--- config.mk ---
export PLATFORM = ihp-sg13g2
export DESIGN_NAME = counter_driver
export DESIGN_NICKNAME = d
export VERILOG_FILES = /design/src/rtl/counter_driver.sv
export SDC_FILE = /design/constraint.sdc
export NUM_CORES = 1
export LEC_CHECK = 0
export ABC_AREA = 1
export BUFFER_PORTS_ARGS = -buffer_cell sg13g2_buf_2
export CAP_MARGIN = 20
export CORE_MARGIN = 20
export CORE_UTILIZATION = 60
export CTS_BUF_LIST = sg13g2_buf_4 sg13g2_buf_8
export DETAILED_ROUTE_END_ITERATION = 8
export PLACE_DENSITY = 0.84
export SLEW_MARGIN = 15
export SYNTH_ARGS = -nofsm -noshare
export SYNTH_HDL_FRONTEND = slang
export SYNTH_SLANG_ARGS = --single-unit
--- constraint.sdc ---
create_clock -name clk -period 3.5 [get_ports clk]
set_clock_uncertainty 0.1 [all_clocks]
set_input_delay 0.175 -clock clk [delete_from_list [all_inputs] [get_ports clk]]
set_output_delay 0.175 -clock clk [all_outputs]
set_load 0.02 [all_outputs]
--- src/rtl/counter_driver.sv ---
// counter_driver: converts absolute target positions into enable/updown step
// pulses for an up/down counter, taking the shortest modular path.
// Optional abort input is compiled in when COUNTER_DRIVER_ABORT_EN is defined.
module counter_driver #(
   parameter int unsigned WIDTH = 8,
   parameter int unsigned GAP   = 0
) (
   input  logic             clk,
   input  logic             rst,
   input  logic             tgt_valid,
   output logic             tgt_ready,
   input  logic [WIDTH-1:0] tgt_value,
`ifdef COUNTER_DRIVER_ABORT_EN
   input  logic             abort,
`endif
   output logic             enable,
   output logic             updown,
   output logic [WIDTH-1:0] pos,
   output logic             busy,
   output logic             done
);

   localparam int unsigned GW = (GAP > 1) ? $clog2(GAP + 1) : 1;
   localparam logic [WIDTH-1:0] HALF = {1'b1, {(WIDTH-1){1'b0}}};

   typedef enum logic [1:0] {
      S_IDLE = 2'd0,
      S_STEP = 2'd1,
      S_GAP  = 2'd2,
      S_DONE = 2'd3
   } state_t;

   state_t           state, state_nx;
   logic [WIDTH-1:0] remaining, rem_nx;
   logic [GW-1:0]    gap_cnt, gap_nx;
   logic [WIDTH-1:0] pos_nx;
   logic             dir_nx;
   logic [WIDTH-1:0] diff_c;
   logic             up_c;
   logic             abort_c;

`ifdef COUNTER_DRIVER_ABORT_EN
   assign abort_c = abort;
`else
   assign abort_c = 1'b0;
`endif

   // Modular distance to the target; the exact half-way tie resolves up.
   assign diff_c = tgt_value - pos;
   assign up_c   = (diff_c <= HALF);

   // Next-state, step bookkeeping and shadow position update.
   always_comb begin
      state_nx = state;
      rem_nx   = remaining;
      gap_nx   = gap_cnt;
      pos_nx   = pos;
      dir_nx   = updown;
      case (state)
         S_IDLE: begin
            if (tgt_valid) begin
               if (diff_c == '0) begin
                  state_nx = S_DONE;
               end else begin
                  state_nx = S_STEP;
                  dir_nx   = up_c;
                  rem_nx   = up_c ? diff_c : (~diff_c + WIDTH'(1));
               end
            end
         end
         S_STEP: begin
            pos_nx = updown ? (pos + WIDTH'(1)) : (pos - WIDTH'(1));
            rem_nx = remaining - WIDTH'(1);
            if ((remaining == WIDTH'(1)) || abort_c) begin
               state_nx = S_DONE;
            end else if (GAP > 0) begin
               state_nx = S_GAP;
               gap_nx   = GW'(GAP);
            end
         end
         S_GAP: begin
            gap_nx = gap_cnt - GW'(1);
            if (abort_c) begin
               state_nx = S_DONE;
            end else if (gap_cnt == GW'(1)) begin
               state_nx = S_STEP;
            end
         end
         S_DONE: begin
            state_nx = S_IDLE;
         end
         default: begin
            state_nx = S_IDLE;
         end
      endcase
   end

   // State and datapath registers; outputs registered from the next state.
   always_ff @(posedge clk or posedge rst) begin
      if (rst) begin
         state     <= S_IDLE;
         remaining <= '0;
         gap_cnt   <= '0;
         pos       <= '0;
         updown    <= 1'b0;
         enable    <= 1'b0;
         busy      <= 1'b0;
         done      <= 1'b0;
         tgt_ready <= 1'b1;
      end else begin
         state     <= state_nx;
         remaining <= rem_nx;
         gap_cnt   <= gap_nx;
         pos       <= pos_nx;
         updown    <= dir_nx;
         enable    <= (state_nx == S_STEP);
         busy      <= (state_nx == S_STEP) || (state_nx == S_GAP);
         done      <= (state_nx == S_DONE);
         tgt_ready <= (state_nx == S_IDLE);
      end
   end

endmodule
==> impl_metrics.tcl, run 1 <==
set metrics [dict create \
    clockRootBuffer "buf_4" \
    start_kind "flop" \
    yosysUniqueCellTypes 26 \
    ys_warn_count 1 \
    tap_cells 0 \
    num_rows 18 \
    relSlewSlack_pct 89.5 \
    worstPathCellList "inv_4, nor2_2, o21ai_1, nand2_1, nand2_2, nand2_2, nand2_2, nand2_1, nand2_2, nand2_1, nand3_1, nand2_1, nand2_1, nand2_1, inv_1, nand2_2, nand2_2, nand2_2, buf_1, nor2_1, a21oi_1" \
    outcome "complete, no violations" \
    syn-instance-count 233 \
    routabilityCongestion 0.486 \
    power_density_mw_per_mm2 418 \
    initial_core_util_pct 63.4 \
    antenna_cells 0 \
    drv_fanout 0 \
    endpoint_kind "flop" \
    hold_violations 0 \
    fin_crit_ns 1.93 \
    postCtsResizedCells 0 \
    yosys.area.top_type "dfrbpq_1" \
    crit_path_start "pos[0]" \
    grt_max_degree 9 \
    area.growth.synth_to_final_pct 9.76 \
    insertion_delay_ns 0.19 \
    post-dp-hpwl_um 3870 \
    synth-seq-cells 24 \
    syn-cell-area_mm2 0.00308 \
    rsz0062_at_grt "no" \
    ir_worst_vdd_v 0.00386 \
    grtUsageTotal_pct 5.59 \
    grt-ovfl-total 0 \
    fin_crit_sh_pct 55.2 \
    setup_violations 0 \
    path_common_cell "nand2_2" \
    crit_fanout 8 \
    final_util_pct 69.6 \
    numCtsBuffers 5 \
    drtIter0Drc 59 \
    dieArea_mm2 0.0125 \
    final_cell_mix "nor2_1 (28), a21oi_1 (28), nand2_1 (27), inv_1 (26), dfrbpq_1 (24)" \
    min_path_type "in2async" \
    postCtsSetupBuffers 0 \
    cts-hold-fix-buffers 0 \
    fp.coreArea_mm2 0.00487 \
    die_h_um 112 \
    crit_arrival_ns 1.90 \
    cp.required_ns 3.46 \
    slowest_stage "dfrbpq_1" \
    seq_area_mm2 0.00118 \
    yosys-top-cells-area "dfrbpq_1 (38%), xnor2_1 (8.5%), a21oi_1 (8.2%), nor2_1 (6.6%), nand2_1 (6.4%)" \
    io_buffers 23 \
    multi_input_comb_area_mm2 0.00167 \
    p_leak_nw 106 \
    max_freq_mhz 517 \
    critical_path_class "reg2reg" \
    clk_pin_slew_ns 0.05 \
    layout.nets 279 \
    top_level_ports 24 \
    vias_per_cell 5.62 \
    drc 0 \
    grt_pass1_vias 1440 \
    cp_slowest_stage_delay_ns 0.24 \
    cts.sinks 24 \
    drtAntennaViolNets 0 \
    drive_gt1_share_pct 16.9 \
    syn_avg_cell_area_um2 13.2 \
    yosys.area.top_type_share_pct 38.1 \
    syn_nets 244 \
    wl_per_cell_um 18.1 \
    htreeDepth 2 \
    clk_path_buf_depth 2 \
    grt_pass1_wl_um 7910 \
    die_w_um 112 \
    dr.pass1.iters 4 \
    synth_flop_cell "dfrbpq_1" \
    cts_tree "done" \
    r2r_start "pos[0]" \
    fin_setup_tns_ns 0 \
    grt_antenna_before_repair 0 \
    worst_pin_slew_ns 0.263 \
    drv_cap 0 \
    vias 1496 \
    n_fill_cell 271 \
    wl_um 4830 \
    yosysSeqAreaShare_pct 38.1 \
    drv_slew 0 \
]
==> path summary, 6_finish.rpt <==
kind                                 to  slack, ns  cells after the start
max in group asynchronous        pos[7]       2.80                      3
min reg2reg                      pos[7]       0.20                      1
min in group clk                 pos[7]       0.20                      1
min                        remaining[7]       0.19                      2
max                        remaining[7]       1.57                     21
max reg2reg                remaining[7]       1.57                     21
==> critical path: cells and delay by family (launching register included) <==
family                 cells  cell delay, ns
DFF                        1            0.24
buffers and inverters      3            0.27
AOI/OAI and AO/OA          2            0.18
and+or+nand+nor           16            1.00
==> Yosys cell counts (2+ instances only) <==
master     n
a21oi_1   28
and2_1     2
buf_1      5
dfrbpq_1  24
inv_1     26
nand2_1   27
nand2_2    9
nand2b_1  12
nand3_1   11
nand4_1    4
nor2_1    28
nor2_2     4
nor2b_1    2
nor3_1     3
o21ai_1   12
xnor2_1   18
xor2_1     9
==> report_power, final <==
group | switching [mW] | internal (mW)
Combinational | 0.387 | 0.309
Clock | 0.0583 | 0.0527
Sequential | 0.0792 | 0.530
Total | 0.524 | 0.892
==> per-layer routing <==
metal	global-route usage (%)	wire length, um	vias up
Metal5	0	0	-
Metal4	0.0785	160	0
Metal3	7.97	1900	28
Metal2	15.3	2770	644
Metal1	-	-	824
==> cell families after synthesis <==
| group | share of synthesized area, % |
|---|---|
| AO/OA/AOI/OAI | 12.1 |
| XOR/XNOR | 12.7 |
| buffers and inverters | 7.71 |
| flip-flops | 38.1 |
| AND/OR/NAND/NOR | 29.4 |
==> flip-flops by register name, indices dropped and copies added, names as in the netlist <==
register and cells:
tgt_ready 1, done 1, enable 1, pos 8, busy 1, state 2, remaining 8, updown 1
gap_cnt 1
==> area by class of cell <==
type                       count  area share [%]
inverter                      29            5.25
multi-input combinational    174            49.4
clock buffer                   5            2.14
timing repair buffer          34            8.52
sequential                    24            34.7
==> through the flow <==
step	std cells	power [mW]	hold slack (ns)	setup WS [ns]	cell area, um^2
finish	266	1.42	0.186	1.57	3390
global route	266	1.52	0.198	1.39	3390
detailed placement	261	1.31	0.196	1.60	3310
CTS	266	1.42	0.193	1.58	3390
floorplan	233	1.16	0.169	1.74	3080
global placement	261	1.28	0.181	1.66	3310
(Power assumes the default switching activity.)
==> inputs of run 2 (changes only) <==
--- a/config.mk
+++ b/config.mk
@@ -9,10 +9,10 @@
 export BUFFER_PORTS_ARGS = -buffer_cell sg13g2_buf_2
 export CAP_MARGIN = 20
 export CORE_MARGIN = 20
-export CORE_UTILIZATION = 60
+export CORE_UTILIZATION = 54
 export CTS_BUF_LIST = sg13g2_buf_4 sg13g2_buf_8
 export DETAILED_ROUTE_END_ITERATION = 8
-export PLACE_DENSITY = 0.84
+export PLACE_DENSITY = 0.8
 export SLEW_MARGIN = 15
 export SYNTH_ARGS = -nofsm -noshare
 export SYNTH_HDL_FRONTEND = slang
==> constraint.sdc (replaced) <==
create_clock -name clk -period 1.57 [get_ports clk]
set_clock_uncertainty 0.1 [all_clocks]
set_input_delay 0.0785 -clock clk [delete_from_list [all_inputs] [get_ports clk]]
set_output_delay 0.0785 -clock clk [all_outputs]
set_load 0.02 [all_outputs]
==> run 2 against run 1 <==
Against the previous run: the run now ends with setup timing unresolved; sequential share of layout area down 5.1 points; cell count up 20%; clock-buffer cell count stayed put; core utilization grew 4.1 points; final area increased by 18%; power increased to 2.7 times the previous value; routed wire length grew 22%; sequential cell count did not move; worst setup slack got worse by 1.7 ns; critical path type unchanged; largest cell class unchanged.
==> impl_metrics.tcl, run 2 (synthesis gave the netlist of run 1 again) <==
set metrics [dict create \
    post-dp-hpwl_um 4170 \
    r2r_start "pos[0]" \
    io_buffers 23 \
    wl_um 5890 \
    drc 0 \
    num_rows 19 \
    min_path_type "in2reg" \
    max_freq_mhz 574 \
    reg2reg_slack_ns -0.17 \
    drtAntennaViolNets 0 \
    worst_pin_slew_ns 0.281 \
    die_w_um 116 \
    clk_pin_slew_ns 0.05 \
    fin_setup_tns_ns -1.83 \
    layout.nets 329 \
    dr.max_layer_used "Metal4" \
    clockRootBuffer "buf_4" \
    crit_arrival_ns 1.73 \
    cp_slowest_stage_delay_ns 0.22 \
    relSlewSlack_pct 88.8 \
    seq_area_mm2 0.00118 \
    hold_violations 0 \
    final_cell_mix "buf_1 (50), inv_1 (28), buf_2 (27), nand2_1 (23), a21oi_1 (22)" \
    fin_crit_ns 1.74 \
    grt_pass1_vias 1581 \
    slowest_stage "dfrbpq_2" \
    antenna_cells 0 \
    drv_fanout 0 \
    setup_violations 17 \
    final_area_mm2 0.00399 \
    drive_gt1_share_pct 24.5 \
    cts.sinks 24 \
    outcome "finished, violations left" \
    cp.required_ns 1.55 \
    htreeDepth 2 \
    die_h_um 116 \
    cpLargestDelayFamily "simple AND/OR/NAND/NOR gates" \
    numCtsBuffers 5 \
    violations "setup timing" \
    endpoint_kind "flop" \
    wl_per_cell_um 18.5 \
    vias 1704 \
    worstPathCellList "inv_4, nor2_2, o21ai_1, nand2_1, nand2_2, buf_1, xor2_1, nor2_2, nand2_2, nand2b_1, nand2b_2, inv_8, nand2_2, o21ai_1, nor2_2, or2_1" \
    pre_cts_ws_ns -0.144 \
    n_fill_cell 246 \
    multi_input_comb_area_mm2 0.00175 \
    min_to "updown" \
    top_level_ports 24 \
    rr_endpoint "busy" \
    dpl-instance-area_mm2 0.00365 \
    wl_metal3_um 2110 \
    final_util_pct 73.7 \
    fin_crit_sh_pct 111 \
    routed-wl-metal4_um 161 \
    dr.pass1.iters 4 \
    initial_core_util_pct 57.0 \
    drv_slew 0 \
    rsz0062_at_grt "yes" \
    grt-ovfl-total 0 \
    critPathBufInv 3 \
    worst_slack_ns -0.173 \
    drtIter0Drc 59 \
    p_leak_nw 116 \
    reg_top3 "pos: 8 flops, remaining: 8 flops, state: 2 flops" \
    grtUsageTotal_pct 5.79 \
    tap_cells 0 \
    routabilityCongestion 0.499 \
    grt_antenna_before_repair 0 \
    final_common_cell "buf_1" \
    vias_per_cell 5.34 \
    cp.depth 16 \
    worstHoldStart "tgt_valid" \
    grt_pass1_wl_um 9030 \
    clk_path_buf_depth 2 \
    power_density_mw_per_mm2 954 \
    crit_fanout 4 \
    insertion_delay_ns 0.20 \
    r2r_cells 16 \
    ir_worst_vdd_v 0.0112 \
    fp.coreArea_mm2 0.00541 \
    critical_path_class "reg2reg" \
    area.growth.synth_to_final_pct 29.3 \
    whs_path_depth 5 \
    cts_tree "done" \
    start_kind "flop" \
    dieArea_mm2 0.0134 \
    metal2_length_um 3620 \
    grt_max_degree 9 \
    drv_cap 0 \
]
==> run 2: final cells by class <==
class,count,share of cell area [%]
clock buffer,5,1.82
timing repair buffer,84,19.7
multi-input combinational,174,43.9
inverter,29,4.50
clock inverter,3,0.409
sequential,24,29.6
==> run 2: metal layers <==
| layer | global-route usage [%] | vias up |
|---|---|---|
| Metal5 | 0 | - |
| Metal4 | 0 | 0 |
| Metal3 | 7.77 | 34 |
| Metal2 | 16.5 | 739 |
| Metal1 | - | 931 |
==> run 2: timing repair <==
item	in CTS	in global routing
gates resized for setup	13	11
pin swaps	11	15
endpoints found under the hold margin	0	1
hold buffers	0	1
setup buffers	9	7
endpoints found under the setup margin	16	17
==> run 2: worst max-delay path by stage <==
| stage | slack, ns | startpoint | to |
|---|---|---|---|
| after detailed placement | -0.14 | pos[1] | busy |
| after global routing | -0.33 | pos[0] | remaining[4] |
| after global placement | -0.09 | pos[1] | busy |
| after CTS | -0.15 | pos[0] | busy |
| after floorplan | -0.13 | pos[1] | busy |
| final | -0.17 | pos[0] | busy |
==> run 2: power breakdown <==
part	internal (mW)	switching (mW)
logic	1.09	1.11
clock network	0.124	0.141
registers	1.19	0.157
total	2.40	1.41
==> run 2: worst register-to-register path, delay by kind of cell, from the launching register on <==
kind | cells | stage delay (ns)
simple gates | 10 | 0.78
compound gates | 2 | 0.26
flops | 1 | 0.22
buf+inv | 3 | 0.15
xor+xnor | 1 | 0.11
==> run 2: per-stage QoR <==
| step | hold WS [ns] | power [mW] | cells |
|---|---|---|---|
| after CTS | 0.00316 | 3.55 | 313 |
| final | 0.166 | 3.80 | 319 |
| after floorplan | 0.169 | 2.62 | 233 |
| after detailed placement | 0.196 | 3.17 | 296 |
| after global placement | 0.181 | 3.10 | 296 |
| after global routing | 0.183 | 4.08 | 319 |
==> inputs of run 3 (changes only) <==
--- a/config.mk
+++ b/config.mk
@@ -7,13 +7,13 @@
 export LEC_CHECK = 0
 export ABC_AREA = 1
 export BUFFER_PORTS_ARGS = -buffer_cell sg13g2_buf_2
-export CAP_MARGIN = 20
 export CORE_MARGIN = 20
-export CORE_UTILIZATION = 54
+export CORE_UTILIZATION = 60
 export CTS_BUF_LIST = sg13g2_buf_4 sg13g2_buf_8
 export DETAILED_ROUTE_END_ITERATION = 8
-export PLACE_DENSITY = 0.8
+export PLACE_DENSITY = 0.84
 export SLEW_MARGIN = 15
 export SYNTH_ARGS = -nofsm -noshare
 export SYNTH_HDL_FRONTEND = slang
 export SYNTH_SLANG_ARGS = --single-unit
+export TNS_END_PERCENT = 10
==> constraint.sdc (replaced) <==
create_clock -name clk -period 2.19 [get_ports clk]
set_clock_uncertainty 0.1 [all_clocks]
set_input_delay 0.1095 -clock clk [delete_from_list [all_inputs] [get_ports clk]]
set_output_delay 0.1095 -clock clk [all_outputs]
set_load 0.02 [all_outputs]
==> run 3 against run 2 <==
Against the previous run: the flow now finishes without violations; clock power down 35%; sequential share of layout area up 5.1 points; non-clock buffer count down 50; core utilization down 4.1 points; combinational power down 50%; register-to-register slack better by 0.41 ns; global-route usage about the same; via count down 13%; final area down 15%; critical path type unchanged; highest routed layer unchanged.
==> impl_metrics.tcl, run 3 (synthesis gave the netlist of run 1 again) <==
set metrics [dict create \
    outcome "complete, no violations" \
    grtUsageTotal_pct 5.79 \
    fp.coreArea_mm2 0.00487 \
    insertion_delay_ns 0.19 \
    worst_slack_ns 0.242 \
    drive_gt1_share_pct 16.9 \
    area.growth.synth_to_final_pct 9.76 \
    routabilityCongestion 0.487 \
    die_w_um 112 \
    tap_cells 0 \
    grt_antenna_before_repair 0 \
    top_level_ports 24 \
    antenna_cells 0 \
    dr.pass1.iters 4 \
    reg2reg_slack_ns 0.24 \
    rr_endpoint "remaining[7]" \
    ir_worst_vdd_v 0.0106 \
    r2r_cells 21 \
    max_freq_mhz 513 \
    worst_pin_slew_ns 0.281 \
    final_cell_mix "nor2_1 (28), a21oi_1 (28), nand2_1 (27), inv_1 (26), dfrbpq_1 (24)" \
    wl_um 4810 \
    fin_crit_ns 1.95 \
    crit_fanout 8 \
    drtIter0Drc 73 \
    clk_path_buf_depth 2 \
    final_cells 266 \
    postCtsSetupBuffers 0 \
    start_kind "flop" \
    final_util_pct 69.6 \
    die_h_um 112 \
    fin_crit_sh_pct 89.0 \
    cts.sinks 24 \
    cts_tree "done" \
    fin_setup_tns_ns 0 \
    vias_per_cell 5.54 \
    final_area_mm2 0.00339 \
    dieArea_mm2 0.0125 \
    htreeDepth 2 \
    endpoint_kind "flop" \
    n_fill_cell 266 \
    drv_slew 0 \
    initial_core_util_pct 63.4 \
    grt-ovfl-total 0 \
    critical_path_class "reg2reg" \
    pre_cts_ws_ns 0.282 \
    reg_top3 "pos: 8 flops, remaining: 8 flops, state: 2 flops" \
    postCtsResizedCells 0 \
    drv_fanout 0 \
    cp.required_ns 2.16 \
    setup_violations 0 \
    post-dp-hpwl_um 3910 \
    drtAntennaViolNets 0 \
    grt_busiest_layer "Metal2" \
    grt_max_degree 9 \
    crit_arrival_ns 1.91 \
    io_buffers 23 \
    use_metal3_pct 8.23 \
    vias 1474 \
    drv_cap 0 \
    r2r_start "pos[0]" \
    grt_pass1_wl_um 8110 \
    clockRootBuffer "buf_4" \
    drc 0 \
    numCtsBuffers 5 \
    layout.nets 279 \
    whs_ns 0.135 \
    power_density_mw_per_mm2 665 \
    rsz0062_at_grt "no" \
    gr-usage-metal2_pct 16.0 \
    relSlewSlack_pct 88.8 \
    p_leak_nw 105 \
    dpl.cell_count 261 \
    num_rows 18 \
    hold_violations 0 \
    dpl-instance-area_mm2 0.00331 \
    grt_pass1_vias 1468 \
    clk_pin_slew_ns 0.04 \
    metal4_usage_pct 0 \
    min_path_type "in2async" \
    cts-hold-fix-buffers 0 \
    finalPower_mw 2.25 \
    wl_per_cell_um 18.1 \
]
-- run 3: cell types whose count changed in the layout (fill, tap and decap cells not counted), moves of 5 or more --
cell | previous run | this run
nor2_1 | 19 | 28
a21oi_2 | 6 | 0
buf_1 | 50 | 11
nor2_2 | 13 | 4
buf_8 | 5 | 0
a21oi_1 | 22 | 28
-- run 3: routing by layer --
layer	part of all wire (%)	wire [um]
Metal5	0	0
Metal4	3.0	145
Metal3	38	1850
Metal2	59	2820
-- run 3: worst max-delay path: stages (launching register included) --
cell and delay, ns:
dfrbpq_1 0.23, inv_4 0.05, nor2_2 0.07, o21ai_1 0.10, nand2_1 0.06, nand2_2 0.06
nand2_2 0.04, nand2_2 0.05, nand2_1 0.05, nand2_2 0.06, nand2_1 0.06, nand3_1 0.10
nand2_1 0.05, nand2_1 0.05, nand2_1 0.09, inv_1 0.07, nand2_2 0.05, nand2_2 0.11
nand2_2 0.06, buf_1 0.15, nor2_1 0.06, a21oi_1 0.08
-- run 3: layout make-up --
type,instances,area [um^2],share of cell area (%)
sequential,24,1180,34.7
clock buffer,5,72.6,2.14
timing repair buffer,34,288,8.52
multi-input combinational,174,1670,49.4
inverter,29,178,5.25
-- run 3: where the power goes --
group	switching, mW	internal, mW	total, mW
Sequential	0.122	0.847	0.969
Combinational	0.615	0.494	1.11
Clock	0.0876	0.0841	0.172
-- run 3: how the worst max path moves through the flow --
stage                      start  slack [ns]            to  depth (start not counted)
final                     pos[0]        0.24  remaining[7]                         21
after global routing      pos[1]       0.002  remaining[3]                         21
after CTS                 pos[0]        0.26  remaining[0]                         21
after detailed placement  pos[0]        0.28  remaining[0]                         21
after global placement    pos[0]        0.34  remaining[7]                         21
after floorplan           pos[0]        0.43          busy                         16
